<file path="config.mk">
export PLATFORM = asap7
export DESIGN_NAME = dmem_arbiter_flat
export DESIGN_NICKNAME = d
export VERILOG_FILES = /design/src/rtl/dmem_arbiter_if.sv /design/src/rtl/dmem_arbiter.sv /design/src/flat_wrapper.sv
export SDC_FILE = /design/constraint.sdc
export NUM_CORES = 1
export LEC_CHECK = 0
export BUFFER_PORTS_ARGS = -buffer_cell BUFx2_ASAP7_75t_R
export CAP_MARGIN = 20
export CORE_MARGIN = 1
export CORE_UTILIZATION = 54
export CORNER = BC
export CTS_BUF_LIST = BUFx4_ASAP7_75t_R BUFx8_ASAP7_75t_R
export DETAILED_ROUTE_END_ITERATION = 10
export PLACE_DENSITY = 0.91
export SETUP_SLACK_MARGIN = 50.0
export SYNTH_ARGS = -nofsm -noshare
export SYNTH_HDL_FRONTEND = slang
export SYNTH_SLANG_ARGS = --single-unit
</file>
<file path="constraint.sdc">
# times in ps, capacitances in fF
create_clock -name clk -period 520 [get_ports clk]
set_input_delay 78 -clock clk [delete_from_list [all_inputs] [get_ports clk]]
set_output_delay 78 -clock clk [all_outputs]
set_load 1 [all_outputs]
</file>
<file path="src/rtl/dmem_arbiter_if.sv">
// Bundle of the two requester ports and the single data-memory port.
// slave: the arbiter's view; master: the requesters/memory side.
interface dmem_arbiter_if;
  logic        p0_req, p0_we, p0_ack, p0_err;
  logic [31:0] p0_addr, p0_wdata, p0_rdata;
  logic [2:0]  p0_func3;
  logic        p1_req, p1_we, p1_ack, p1_err;
  logic [31:0] p1_addr, p1_wdata, p1_rdata;
  logic [2:0]  p1_func3;
  logic [31:0] mem_addr, mem_write_data, mem_data_out;
  logic        mem_write, mem_read;
  logic [2:0]  mem_func3;

  modport slave (
    input  p0_req, p0_we, p0_addr, p0_wdata, p0_func3,
    output p0_ack, p0_rdata, p0_err,
    input  p1_req, p1_we, p1_addr, p1_wdata, p1_func3,
    output p1_ack, p1_rdata, p1_err,
    output mem_addr, mem_write_data, mem_write, mem_read, mem_func3,
    input  mem_data_out
  );

  modport master (
    output p0_req, p0_we, p0_addr, p0_wdata, p0_func3,
    input  p0_ack, p0_rdata, p0_err,
    output p1_req, p1_we, p1_addr, p1_wdata, p1_func3,
    input  p1_ack, p1_rdata, p1_err,
    input  mem_addr, mem_write_data, mem_write, mem_read, mem_func3,
    output mem_data_out
  );
endinterface

</file>
<file path="src/rtl/dmem_arbiter.sv">
// Two-port round-robin arbiter/sequencer for the byte-addressed data memory.
// Each access is IDLE (grant + check) -> ACCESS (memory strobe) -> RESP (ack).
module dmem_arbiter #(
  parameter int MEM_BYTES = 1024
) (
  input logic           clk,
  input logic           rst,
  dmem_arbiter_if.slave bus
);
  typedef enum logic [1:0] {IDLE = 2'd0, ACCESS = 2'd1, RESP = 2'd2} state_t;

  state_t            state;
  logic              last_grant, gnt, gnt_q, lat_we, lat_err;
  logic              req_any, sel_we, sel_err;
  logic [31:0]       sel_addr, sel_wdata;
  logic [2:0]        sel_f3;
  logic [1:0]        ack_q, err_q;
  logic [1:0][31:0]  rdata_q;
  logic [31:0]       maddr_q, mwdata_q;
  logic              mwrite_q, mread_q;
  logic [2:0]        mf3_q;

  // Width code legality, natural alignment and range; the end address is
  // formed in 33 bits so accesses wrapping past 2^32 are rejected too.
  function automatic logic acc_err(input logic we, input logic [31:0] addr,
                                   input logic [2:0] f3);
    logic        bad_code, misal;
    logic [32:0] size, end_addr;
    bad_code = we ? (f3 > 3'd2) : (f3 == 3'd3 || f3 >= 3'd6);
    size     = (f3[1:0] == 2'd2) ? 33'd4 : (f3[1:0] == 2'd1) ? 33'd2 : 33'd1;
    misal    = (f3[1:0] == 2'd2 && addr[1:0] != 2'd0) ||
               (f3[1:0] == 2'd1 && addr[0]);
    end_addr = {1'b0, addr} + size;
    return bad_code | misal | (end_addr > 33'(MEM_BYTES));
  endfunction

  // Single requester wins; on a tie the port that did not win last time wins.
  assign req_any   = bus.p0_req | bus.p1_req;
  assign gnt       = bus.p1_req & (~bus.p0_req | ~last_grant);
  assign sel_we    = gnt ? bus.p1_we    : bus.p0_we;
  assign sel_addr  = gnt ? bus.p1_addr  : bus.p0_addr;
  assign sel_wdata = gnt ? bus.p1_wdata : bus.p0_wdata;
  assign sel_f3    = gnt ? bus.p1_func3 : bus.p0_func3;
  assign sel_err   = acc_err(sel_we, sel_addr, sel_f3);

  // Sequencer: all outputs are registers so mem_* is clean and the async
  // reset drops an in-flight strobe immediately.
  always_ff @(posedge clk or posedge rst) begin
    if (rst) begin
      state      <= IDLE;
      last_grant <= 1'b1;
      gnt_q      <= 1'b0;
      lat_we     <= 1'b0;
      lat_err    <= 1'b0;
      ack_q      <= '0;
      err_q      <= '0;
      rdata_q    <= '0;
      maddr_q    <= '0;
      mwdata_q   <= '0;
      mwrite_q   <= 1'b0;
      mread_q    <= 1'b0;
      mf3_q      <= '0;
    end else begin
      case (state)
        IDLE: if (req_any) begin
          gnt_q      <= gnt;
          last_grant <= gnt;
          lat_we     <= sel_we;
          lat_err    <= sel_err;
          if (!sel_err) begin
            maddr_q  <= sel_addr;
            mwdata_q <= sel_wdata;
            mf3_q    <= sel_f3;
            mwrite_q <= sel_we;
            mread_q  <= ~sel_we;
          end
          state <= ACCESS;
        end
        ACCESS: begin
          maddr_q        <= '0;
          mwdata_q       <= '0;
          mf3_q          <= '0;
          mwrite_q       <= 1'b0;
          mread_q        <= 1'b0;
          ack_q[gnt_q]   <= 1'b1;
          err_q[gnt_q]   <= lat_err;
          rdata_q[gnt_q] <= (!lat_we && !lat_err) ? bus.mem_data_out : 32'h0;
          state          <= RESP;
        end
        RESP: begin
          ack_q <= '0;
          err_q <= '0;
          state <= IDLE;
        end
        default: state <= IDLE;
      endcase
    end
  end

  assign bus.p0_ack         = ack_q[0];
  assign bus.p1_ack         = ack_q[1];
  assign bus.p0_err         = err_q[0];
  assign bus.p1_err         = err_q[1];
  assign bus.p0_rdata       = rdata_q[0];
  assign bus.p1_rdata       = rdata_q[1];
  assign bus.mem_addr       = maddr_q;
  assign bus.mem_write_data = mwdata_q;
  assign bus.mem_write      = mwrite_q;
  assign bus.mem_read       = mread_q;
  assign bus.mem_func3      = mf3_q;
endmodule

</file>
<file path="src/flat_wrapper.sv">
// flat-port wrapper written by rule: the top's interface ports become plain ports
module dmem_arbiter_flat 
#(
  parameter int MEM_BYTES = 1024
)
  (clk, rst, bus_p0_req, bus_p0_we, bus_p0_addr, bus_p0_wdata, bus_p0_func3, bus_p0_ack, bus_p0_rdata, bus_p0_err, bus_p1_req, bus_p1_we, bus_p1_addr, bus_p1_wdata, bus_p1_func3, bus_p1_ack, bus_p1_rdata, bus_p1_err, bus_mem_addr, bus_mem_write_data, bus_mem_write, bus_mem_read, bus_mem_func3, bus_mem_data_out);
  dmem_arbiter_if bus_i ();
  input logic clk;
  input logic rst;
  input wire logic [$bits(bus_i.p0_req)-1:0] bus_p0_req;
  input wire logic [$bits(bus_i.p0_we)-1:0] bus_p0_we;
  input wire logic [$bits(bus_i.p0_addr)-1:0] bus_p0_addr;
  input wire logic [$bits(bus_i.p0_wdata)-1:0] bus_p0_wdata;
  input wire logic [$bits(bus_i.p0_func3)-1:0] bus_p0_func3;
  output wire logic [$bits(bus_i.p0_ack)-1:0] bus_p0_ack;
  output wire logic [$bits(bus_i.p0_rdata)-1:0] bus_p0_rdata;
  output wire logic [$bits(bus_i.p0_err)-1:0] bus_p0_err;
  input wire logic [$bits(bus_i.p1_req)-1:0] bus_p1_req;
  input wire logic [$bits(bus_i.p1_we)-1:0] bus_p1_we;
  input wire logic [$bits(bus_i.p1_addr)-1:0] bus_p1_addr;
  input wire logic [$bits(bus_i.p1_wdata)-1:0] bus_p1_wdata;
  input wire logic [$bits(bus_i.p1_func3)-1:0] bus_p1_func3;
  output wire logic [$bits(bus_i.p1_ack)-1:0] bus_p1_ack;
  output wire logic [$bits(bus_i.p1_rdata)-1:0] bus_p1_rdata;
  output wire logic [$bits(bus_i.p1_err)-1:0] bus_p1_err;
  output wire logic [$bits(bus_i.mem_addr)-1:0] bus_mem_addr;
  output wire logic [$bits(bus_i.mem_write_data)-1:0] bus_mem_write_data;
  output wire logic [$bits(bus_i.mem_write)-1:0] bus_mem_write;
  output wire logic [$bits(bus_i.mem_read)-1:0] bus_mem_read;
  output wire logic [$bits(bus_i.mem_func3)-1:0] bus_mem_func3;
  input wire logic [$bits(bus_i.mem_data_out)-1:0] bus_mem_data_out;
  assign bus_i.p0_req = bus_p0_req;
  assign bus_i.p0_we = bus_p0_we;
  assign bus_i.p0_addr = bus_p0_addr;
  assign bus_i.p0_wdata = bus_p0_wdata;
  assign bus_i.p0_func3 = bus_p0_func3;
  assign bus_p0_ack = bus_i.p0_ack;
  assign bus_p0_rdata = bus_i.p0_rdata;
  assign bus_p0_err = bus_i.p0_err;
  assign bus_i.p1_req = bus_p1_req;
  assign bus_i.p1_we = bus_p1_we;
  assign bus_i.p1_addr = bus_p1_addr;
  assign bus_i.p1_wdata = bus_p1_wdata;
  assign bus_i.p1_func3 = bus_p1_func3;
  assign bus_p1_ack = bus_i.p1_ack;
  assign bus_p1_rdata = bus_i.p1_rdata;
  assign bus_p1_err = bus_i.p1_err;
  assign bus_mem_addr = bus_i.mem_addr;
  assign bus_mem_write_data = bus_i.mem_write_data;
  assign bus_mem_write = bus_i.mem_write;
  assign bus_mem_read = bus_i.mem_read;
  assign bus_mem_func3 = bus_i.mem_func3;
  assign bus_i.mem_data_out = bus_mem_data_out;
  dmem_arbiter #(.MEM_BYTES(MEM_BYTES)) u_core (.clk(clk), .rst(rst), .bus(bus_i));
endmodule
</file>
==> flow_summary.json, run 1 <==
{
  "outcome": "finished, final reports clean",
  "ctsHoldBuffers": 0,
  "ctsResizeCount": 0,
  "crit_buf_inv": 2,
  "setup_tns_ps": 0,
  "wl_m3_um": 1529,
  "slew_headroom_pct": 37.41,
  "wl_per_cell_um": 2.135,
  "clock_skew_ps": 4.064,
  "critical_path.top_delay_family": "compound AO/OA/AOI/OAI gates",
  "crit_slowest_cell": "AO21x2",
  "via_per_inst": 6.985,
  "ant_nets": 0,
  "grt_setup_unrepaired": "no",
  "vias": 10380,
  "grt_max_degree": 60,
  "dr_wl_m4_um": 482,
  "cts_sinks": 143,
  "clock_path_buffers": 2,
  "diodes": 0,
  "layout_min_cycle_time_ps": 432.6,
  "worstSetupPathType": "register to register",
  "leakagePower_nw": 83.25,
  "hold_path_class": "primary input to async pin",
  "cp_cell_sequence": "BUFx3 > OA21x2 > OR2x2 > AO33x2 > AND5x2 > OA211x2 > OA211x2 > AND5x2 > AO21x2 > BUFx3 > NOR2x1",
  "boundaryPins": 309,
  "synth_area_per_cell_um2": 0.1352,
  "maxCapViolCount": 0,
  "first_global_vias": 9780,
  "final_common_cell": "BUFx2",
  "layout-drive-gt1-share_pct": 40.47,
  "synth_area_leaders": "DFFASRHQNx1 (42%), AO21x1 (8.8%), AND2x2 (6.7%)",
  "firstDrtPassIters": 4,
  "cts_setup_buffers": 0,
  "fin_util_pct": 69.39,
  "path_max_fanout": 31,
  "place_congestion": 0.5766,
  "cp.required_ps": 571,
  "post-route-period-util_pct": 83.20,
  "clk_pin_slew_ps": 14,
  "yosys.area.top_type": "DFFASRHQNx1",
  "slowest_delay_ps": 54,
  "cp-start-kind": "register",
  "syn_area_um2": 127.6,
  "max_freq_mhz": 2311,
  "synth.yosys.warnings": 1,
  "drt_iter0_drc": 269,
  "final_hold_viol_count": 0,
  "ys_types": 37,
  "ys_seq_elements": 143,
  "cts_root_buf": "BUFx4",
  "htreeDepth": 4,
  "endpoint_kind": "register",
  "syn_inst": 944,
  "insertion_delay_ps": 58,
  "port_buffers": 308,
  "start_util_pct": 55.04,
  "die_y_um": 17.37,
  "coreArea_um2": 231.9,
  "grt_usage_pct": 12.49,
  "finalSetupViolCount": 0,
  "grt_pass1_wl_um": 4901,
  "totalWireLength_um": 3172,
  "die_x_um": 17.37,
  "ys_seq_area_share_pct": 42.48,
  "crit_arrival_ps": 484,
  "cts_buffers": 17,
  "layout_common_cells": "BUFx2 (308), INVx1 (149), DFFASRHQNx1 (143), TIEHIx1 (143), AO21x1 (128)",
  "area_delta_synth_final_pct": 26.07,
  "cts_tree": "done",
  "drcViolationCount": 0,
  "yosys.area.top_type_share_pct": 42.48,
  "dp_hpwl_um": 2447,
  "dieArea_um2": 301.8,
  "power_density_nw_per_um2": 6368,
  "peakVddDrop_uv": 3774,
  "overflow": 0,
  "drv_slew": 0,
  "final_nets": 1534,
  "tightest_slew_ps": 200.3,
  "m2_length_um": 957,
  "std_cell_rows": 56
}
==> power breakdown <==
group	switching, mW	leakage (nW)	internal, mW	total (mW)
Clock	0.188	3.71	0.167	0.354
Sequential	0.0297	14.4	0.255	0.285
Combinational	0.258	65.2	0.128	0.386
Total	0.475	83.2	0.549	1.02
==> area by class of cell <==
| type | count | area [um2] |
|---|---|---|
| Multi-Input combinational cell | 581 | 60.36 |
| Tie cell | 143 | 6.255 |
| Timing Repair Buffer | 325 | 24.29 |
| Clock buffer | 17 | 2.901 |
| Clock inverter | 14 | 2.960 |
| Tap cell | 112 | 3.266 |
| Inverter | 151 | 6.648 |
| Fill cell | 1114 | 70.99 |
| Sequential cell | 143 | 54.21 |
==> cells by family after synthesis <==
kind of cell | after synthesis | share of synthesized area [%]
AND/OR/NAND/NOR | 329 | 25.33
XOR/XNOR | 7 | 0.8911
buffers and inverters | 219 | 10.19
other | 1 | 0.03427
flip-flops | 143 | 42.48
AO/OA/AOI/OAI | 245 | 21.08
==> registers in the layout (all words and copies together) (netlist names), 2 cells and up <==
register,flops
u_core.ack_q,2
u_core.bus.mem_addr,32
u_core.bus.mem_write_data,32
u_core.err_q,2
u_core.bus.p0_rdata,32
u_core.state,2
u_core.bus.mem_func3,3
u_core.bus.p1_rdata,32
==> cells in the mapped netlist (all sizes together) <==
| cell type | n |
|---|---|
| AND2 | 98 |
| AO21 | 132 |
| AO32 | 1 |
| AND4 | 42 |
| XNOR2 | 7 |
| AOI211 | 34 |
| NAND2 | 78 |
| INV | 151 |
| AOI22 | 2 |
| OA21 | 8 |
| NOR3 | 1 |
| AND3 | 53 |
| OAI22 | 2 |
| AOI21 | 8 |
| TIEHI | 1 |
| OA211 | 46 |
| OR4 | 3 |
| OR2 | 8 |
| AND5 | 10 |
| OAI21 | 10 |
| BUF | 68 |
| OR3 | 7 |
| AO33 | 1 |
| NAND3 | 5 |
| OA31 | 1 |
| DFFASRHQN | 143 |
| NOR2 | 24 |
==> final timing paths <==
check,startpoint,end,slack [ps],depth (start not counted)
setup reg to reg,u_core.last_grant,u_core.bus.mem_addr[29],87,11
setup / recovery,u_core.last_grant,u_core.bus.mem_addr[29],87,11
min in group clk,u_core.ack_q[0],u_core.ack_q[0],40,1
hold / removal,rst,u_core.bus.p0_rdata[4],37,2
hold reg to reg,u_core.ack_q[0],u_core.ack_q[0],40,1
max in group asynchronous,rst,u_core.bus.mem_write_data[12],400,3
==> through the flow <==
stage          worst slack, ps  power [mW]  cells  hold slack (ps)  instance area (um2)
5_1_grt                  80.95       1.054   1486            35.94                160.9
6_report                 87.36       1.025   1486            36.90                160.9
3_5_place_dp             55.02      0.6721   1455            38.74                155.0
2_1_floorplan            70.34      0.6308   1086            37.07                133.8
3_3_place_gp             59.91      0.6675   1454            38.34                154.7
4_1_cts                  93.78       1.022   1486            37.74                160.9
==> metal layers <==
metal | global-route usage, % | share of wire, %
M7 | 0 | 0
M6 | 0 | 0
M5 | 4.765 | 6.4
M4 | 4.203 | 15
M3 | 25.12 | 48
M2 | 27.34 | 30
Power figures use the tool's default switching activity.
==> run 2, diff against run 1 <==
clock period = 426 ps   (was 520 ps; I/O delays follow)
==> run 2 against run 1 <==
  * Clock skew fell by 0.93 ps
  * Highest routed layer unchanged
  * Clock power rose by 23%
  * Worst hold slack got worse by 9.8 ps
  * Via count rose by 2.6%
==> flow_summary.json, run 2 (synthesis results as in run 1) <==
{
  "dp_hpwl_um": 2474,
  "layout_min_cycle_time_ps": 373.9,
  "wl_per_cell_um": 2.164,
  "final_hold_viol_count": 0,
  "tightest_slew_ps": 203.1,
  "overflow": 0,
  "peakVddDrop_uv": 4289,
  "area_delta_synth_final_pct": 26.79,
  "grt_setup_unrepaired": "no",
  "grt_max_degree": 58,
  "cts_sinks": 143,
  "reg2reg_to": "u_core.bus.mem_write_data[10]",
  "clock_path_buffers": 2,
  "setup_tns_ps": 0,
  "reg2reg_depth": 11,
  "r2r_setup_slack_ps": 52,
  "std_cell_rows": 56,
  "grt_usage_pct": 12.65,
  "slowest_delay_ps": 54,
  "rr_startpoint": "u_core.last_grant",
  "worstSetupPathType": "register to register",
  "endpoint_kind": "register",
  "firstDrtPassIters": 4,
  "fillerInstances": 1122,
  "htreeDepth": 4,
  "path_max_fanout": 36,
  "cts_root_buf": "BUFx4",
  "grt_pass1_wl_um": 4960,
  "coreArea_um2": 231.9,
  "outcome": "finished, final reports clean",
  "cp_cell_sequence": "OAI21x1 > BUFx10 > AO21x2 > OA211x2 > AND3x4 > AND5x1 > OA21x2 > AND5x2 > BUFx4f > AND4x1 > AOI211x1",
  "dieArea_um2": 301.8,
  "cp.required_ps": 474,
  "drv_slew": 0,
  "crit_arrival_ps": 422,
  "power_density_nw_per_um2": 7845,
  "post-route-period-util_pct": 87.78,
  "crit_slowest_cell": "DFFASRHQNx1",
  "drt_iter0_drc": 244,
  "via_per_inst": 7.118,
  "slew_headroom_pct": 36.54,
  "clock_skew_ps": 3.137,
  "start_util_pct": 55.04,
  "boundaryPins": 309,
  "cts_buffers": 17,
  "max_freq_mhz": 2674,
  "die_x_um": 17.37,
  "finalSetupViolCount": 0,
  "hold_path_class": "primary input to async pin",
  "insertion_delay_ps": 57,
  "cts_tree": "done",
  "first_global_vias": 9797,
  "vias": 10660,
  "ctsHoldBuffers": 0,
  "layout-drive-gt1-share_pct": 40.94,
  "clk_pin_slew_ps": 15,
  "layout_common_cells": "BUFx2 (308), INVx1 (149), DFFASRHQNx1 (143), TIEHIx1 (143), AO21x1 (128)",
  "die_y_um": 17.37,
  "maxCapViolCount": 0,
  "diodes": 0,
  "final_nets": 1544,
  "totalWireLength_um": 3239,
  "leakagePower_nw": 84.64,
  "ant_nets": 0,
  "drcViolationCount": 0,
  "layout_setup_ws_ps": 52.05,
  "place_congestion": 0.5807,
  "place_ws_ps": 22.74,
  "cp-start-kind": "register",
  "port_buffers": 308,
  "final_common_cell": "BUFx2"
}
==> run 2: cell types whose count changed in the layout (fill, tap and decap cells not counted), moves of 2 or more <==
cell,previous run,this run
CKINVDCx6p67,3,1
BUFx4f,0,2
BUFx3,14,19
BUFx10,0,3
==> run 2: area by class of cell <==
class                      count  area, um2  area share (%)
timing repair buffer         335      25.40           15.70
sequential                   143      54.21           33.50
tap                          112      3.266           2.018
inverter                     151      6.648           4.109
clock buffer                  18      3.003           1.856
tie                          143      6.255           3.866
multi-input combinational    581      60.36           37.30
clock inverter                14      2.668           1.649
==> run 2: per-layer routing <==
layer / vias up / wire length [um] / GRT usage, %
M6: 0 / 0 / 0
M7: - / 0 / 0
M2: 5574 / 946 / 27.47
M3: 1025 / 1579 / 25.48
M4: 200 / 515 / 4.748
M5: 0 / 199 / 4.537
M1: 3856 / - / -
==> run 2: metrics by stage <==
step	utilization (%)	power, mW	cell area (um2)	instances	hold slack (ps)
final	69.78	1.269	161.8	1497	27.13
after global routing	69.78	1.303	161.8	1497	25.32
after CTS	69.44	1.257	161.0	1490	27.34
after detailed placement	66.91	0.8229	155.1	1457	39.66
after global placement	66.91	0.8170	155.1	1457	38.39
after floorplan	-	0.7697	133.8	1086	37.07
==> run 2: critical path: cells and delay by family (launching register included) <==
kind / cells / cell delay (ps)
DFF: 1 / 54
and+or+nand+nor: 4 / 121
AOI/OAI and AO/OA: 5 / 111
buffers and inverters: 2 / 56
==> run 2: worst max-delay path by stage <==
stage                                  from                       endpoint  slack (ps)  cells past startpoint
after floorplan                  bus_p0_req  u_core.bus.mem_write_data[16]          72                     13
after global placement           bus_p0_req         u_core.bus.mem_addr[7]          27                     13
after detailed placement         bus_p1_req        u_core.bus.mem_addr[30]          23                     12
after CTS                 u_core.last_grant         u_core.bus.mem_addr[5]          53                     11
after global routing      u_core.last_grant  u_core.bus.mem_write_data[28]          51                     11
final                     u_core.last_grant  u_core.bus.mem_write_data[10]          52                     11
==> run 2: power by group <==
group          internal, mW  leakage, nW  total [mW]  switching, mW
combinational         0.164         66.5       0.484          0.320
sequential            0.311         14.4       0.350         0.0386
clock                 0.207         3.75       0.435          0.228
==> run 2: timing repair <==
item                       in CTS  in global routing
gates cloned                    0                  0
setup buffers                   1                  7
setup endpoints to repair      34                 58
pin swaps                       0                  2
resized for setup               5                  4
==> run 3, diff against run 2 <==
CORE_UTILIZATION = 58   (was 54)
PLACE_DENSITY = 0.95   (was 0.91)
clock period = 480 ps   (was 426 ps; I/O delays follow)
==> run 3 against run 2 <==
  * Maximum frequency is 9.3% lower
  * Utilization is 4.3 points higher
  * First-iteration DRC count is 28% higher
  * Critical path depth is 1 higher
  * Largest cell class unchanged
  * Clock power is 17% lower
  * Non-clock buffer count is 6 lower
  * Via count is 0.53% lower
  * Die area is 6.1% lower
  * Sequential share of layout area is 0.42 points higher
  * Sequential power is 12% lower
  * Power is 13% lower
==> flow_summary.json, run 3 (synthesis results as in run 1) <==
{
  "outcome": "finished, final reports clean",
  "ant_nets": 0,
  "port_buffers": 308,
  "place_congestion": 0.5934,
  "clk_pin_slew_ps": 13,
  "endpoint_kind": "register",
  "cts_sinks": 143,
  "std_cell_rows": 54,
  "totalWireLength_um": 3262,
  "overflow": 0,
  "hold_path_class": "primary input to async pin",
  "start_util_pct": 59.16,
  "final_common_cell": "BUFx2",
  "reg2reg_depth": 12,
  "max_freq_mhz": 2425,
  "maxCapViolCount": 0,
  "crit_arrival_ps": 463,
  "layout-drive-gt1-share_pct": 40.64,
  "cp.required_ps": 531,
  "area_delta_synth_final_pct": 25.21,
  "path_max_fanout": 19,
  "ctsResizeCount": 0,
  "post-route-period-util_pct": 85.90,
  "r2r_setup_slack_ps": 68,
  "diodes": 0,
  "layout_common_cells": "BUFx2 (308), INVx1 (149), DFFASRHQNx1 (143), TIEHIx1 (143), AO21x1 (128)",
  "coreArea_um2": 215.7,
  "tightest_slew_ps": 209.3,
  "grt_usage_pct": 13.80,
  "power_density_nw_per_um2": 6876,
  "cts_buffers": 17,
  "wl_per_cell_um": 2.195,
  "cp-start-kind": "register",
  "boundaryPins": 309,
  "fillerInstances": 940,
  "setup_tns_ps": 0,
  "slew_headroom_pct": 34.60,
  "finalSetupViolCount": 0,
  "htreeDepth": 4,
  "dieArea_um2": 283.4,
  "worstSetupPathType": "register to register",
  "drcViolationCount": 0,
  "dp_hpwl_um": 2510,
  "rr_startpoint": "u_core.last_grant",
  "dp_cells": 1453,
  "final_hold_viol_count": 0,
  "leakagePower_nw": 83.60,
  "first_global_vias": 9926,
  "firstDrtPassIters": 4,
  "cts_tree": "done",
  "reg2reg_to": "u_core.bus.mem_addr[30]",
  "insertion_delay_ps": 58,
  "grt_pass1_wl_um": 5032,
  "vias": 10600,
  "drv_slew": 0,
  "die_y_um": 16.83,
  "final_cells": 1486,
  "grt_max_degree": 58,
  "clock_skew_ps": 3.400,
  "via_per_inst": 7.133,
  "final_nets": 1538,
  "die_x_um": 16.83,
  "layout_min_cycle_time_ps": 412.3,
  "grt_setup_unrepaired": "no",
  "cts_root_buf": "BUFx4",
  "clock_path_buffers": 2,
  "peakVddDrop_uv": 2882,
  "drt_iter0_drc": 312
}
run 3: how the worst max path moves through the flow:
stage	start	endpoint	slack, ps	cells after the start
floorplan	bus_p0_req	u_core.bus.mem_write_data[16]	118	13
global placement	bus_p0_req	u_core.bus.mem_addr[29]	43	13
detailed placement	bus_p0_req	u_core.bus.mem_addr[30]	34	13
CTS	u_core.last_grant	u_core.bus.mem_addr[30]	56	11
global route	u_core.last_grant	u_core.bus.mem_addr[29]	65	12
finish	u_core.last_grant	u_core.bus.mem_addr[30]	68	12
run 3: area by class of cell:
| class | count | area [um2] | area share (%) |
|---|---|---|---|
| tap | 108 | 3.149 | 1.971 |
| multi-input combinational | 581 | 60.36 | 37.77 |
| clock buffer | 18 | 3.076 | 1.925 |
| clock inverter | 13 | 1.283 | 0.8029 |
| inverter | 151 | 6.648 | 4.161 |
| sequential | 143 | 54.21 | 33.92 |
| tie | 143 | 6.255 | 3.914 |
| timing repair buffer | 329 | 24.82 | 15.53 |
run 3: per-stage QoR:
step | power [mW] | setup slack (ps) | util (%) | hold WS (ps) | cell area, um2
floorplan | 0.6831 | 118.1 | - | 37.07 | 133.8
global placement | 0.7242 | 42.63 | 71.80 | 38.23 | 154.9
detailed placement | 0.7298 | 34.23 | 71.95 | 39.20 | 155.2
CTS | 1.088 | 56.13 | 73.97 | 36.64 | 159.6
global route | 1.130 | 64.68 | 74.07 | 33.93 | 159.8
finish | 1.099 | 67.70 | 74.07 | 35.31 | 159.8
run 3: report_power, final:
part / internal, mW / switching [mW]
combinational: 0.144 / 0.284
sequential: 0.277 / 0.0314
clock: 0.181 / 0.182
total: 0.601 / 0.498
run 3: timing repair:
item                                    4_1_cts  5_1_grt
endpoints found under the setup margin        0       24
hold buffers                                  0        0
setup buffers                                 0        2
endpoints found under the hold margin         0        0
run 3: critical path, stage by stage, from the launching register on:
cell and delay, ps:
DFFASRHQNx1 42, BUFx6f 18, BUFx3 25, OA211x2 26
AO21x1 33, OA211x2 47, AND3x4 27, XNOR2x2 22
AND4x1 24, AND5x2 45, AO21x2 26, BUFx3 36
NOR2x1 15
run 3: routing by layer:
metal	GRT usage, %	wire length [um]	vias to the layer above
M5	5.954	224	0
M2	29.81	950	5437
M1	-	-	3842
M4	4.973	522	242
M3	27.29	1565	1078
M7	0	0	-
M6	0	0	0
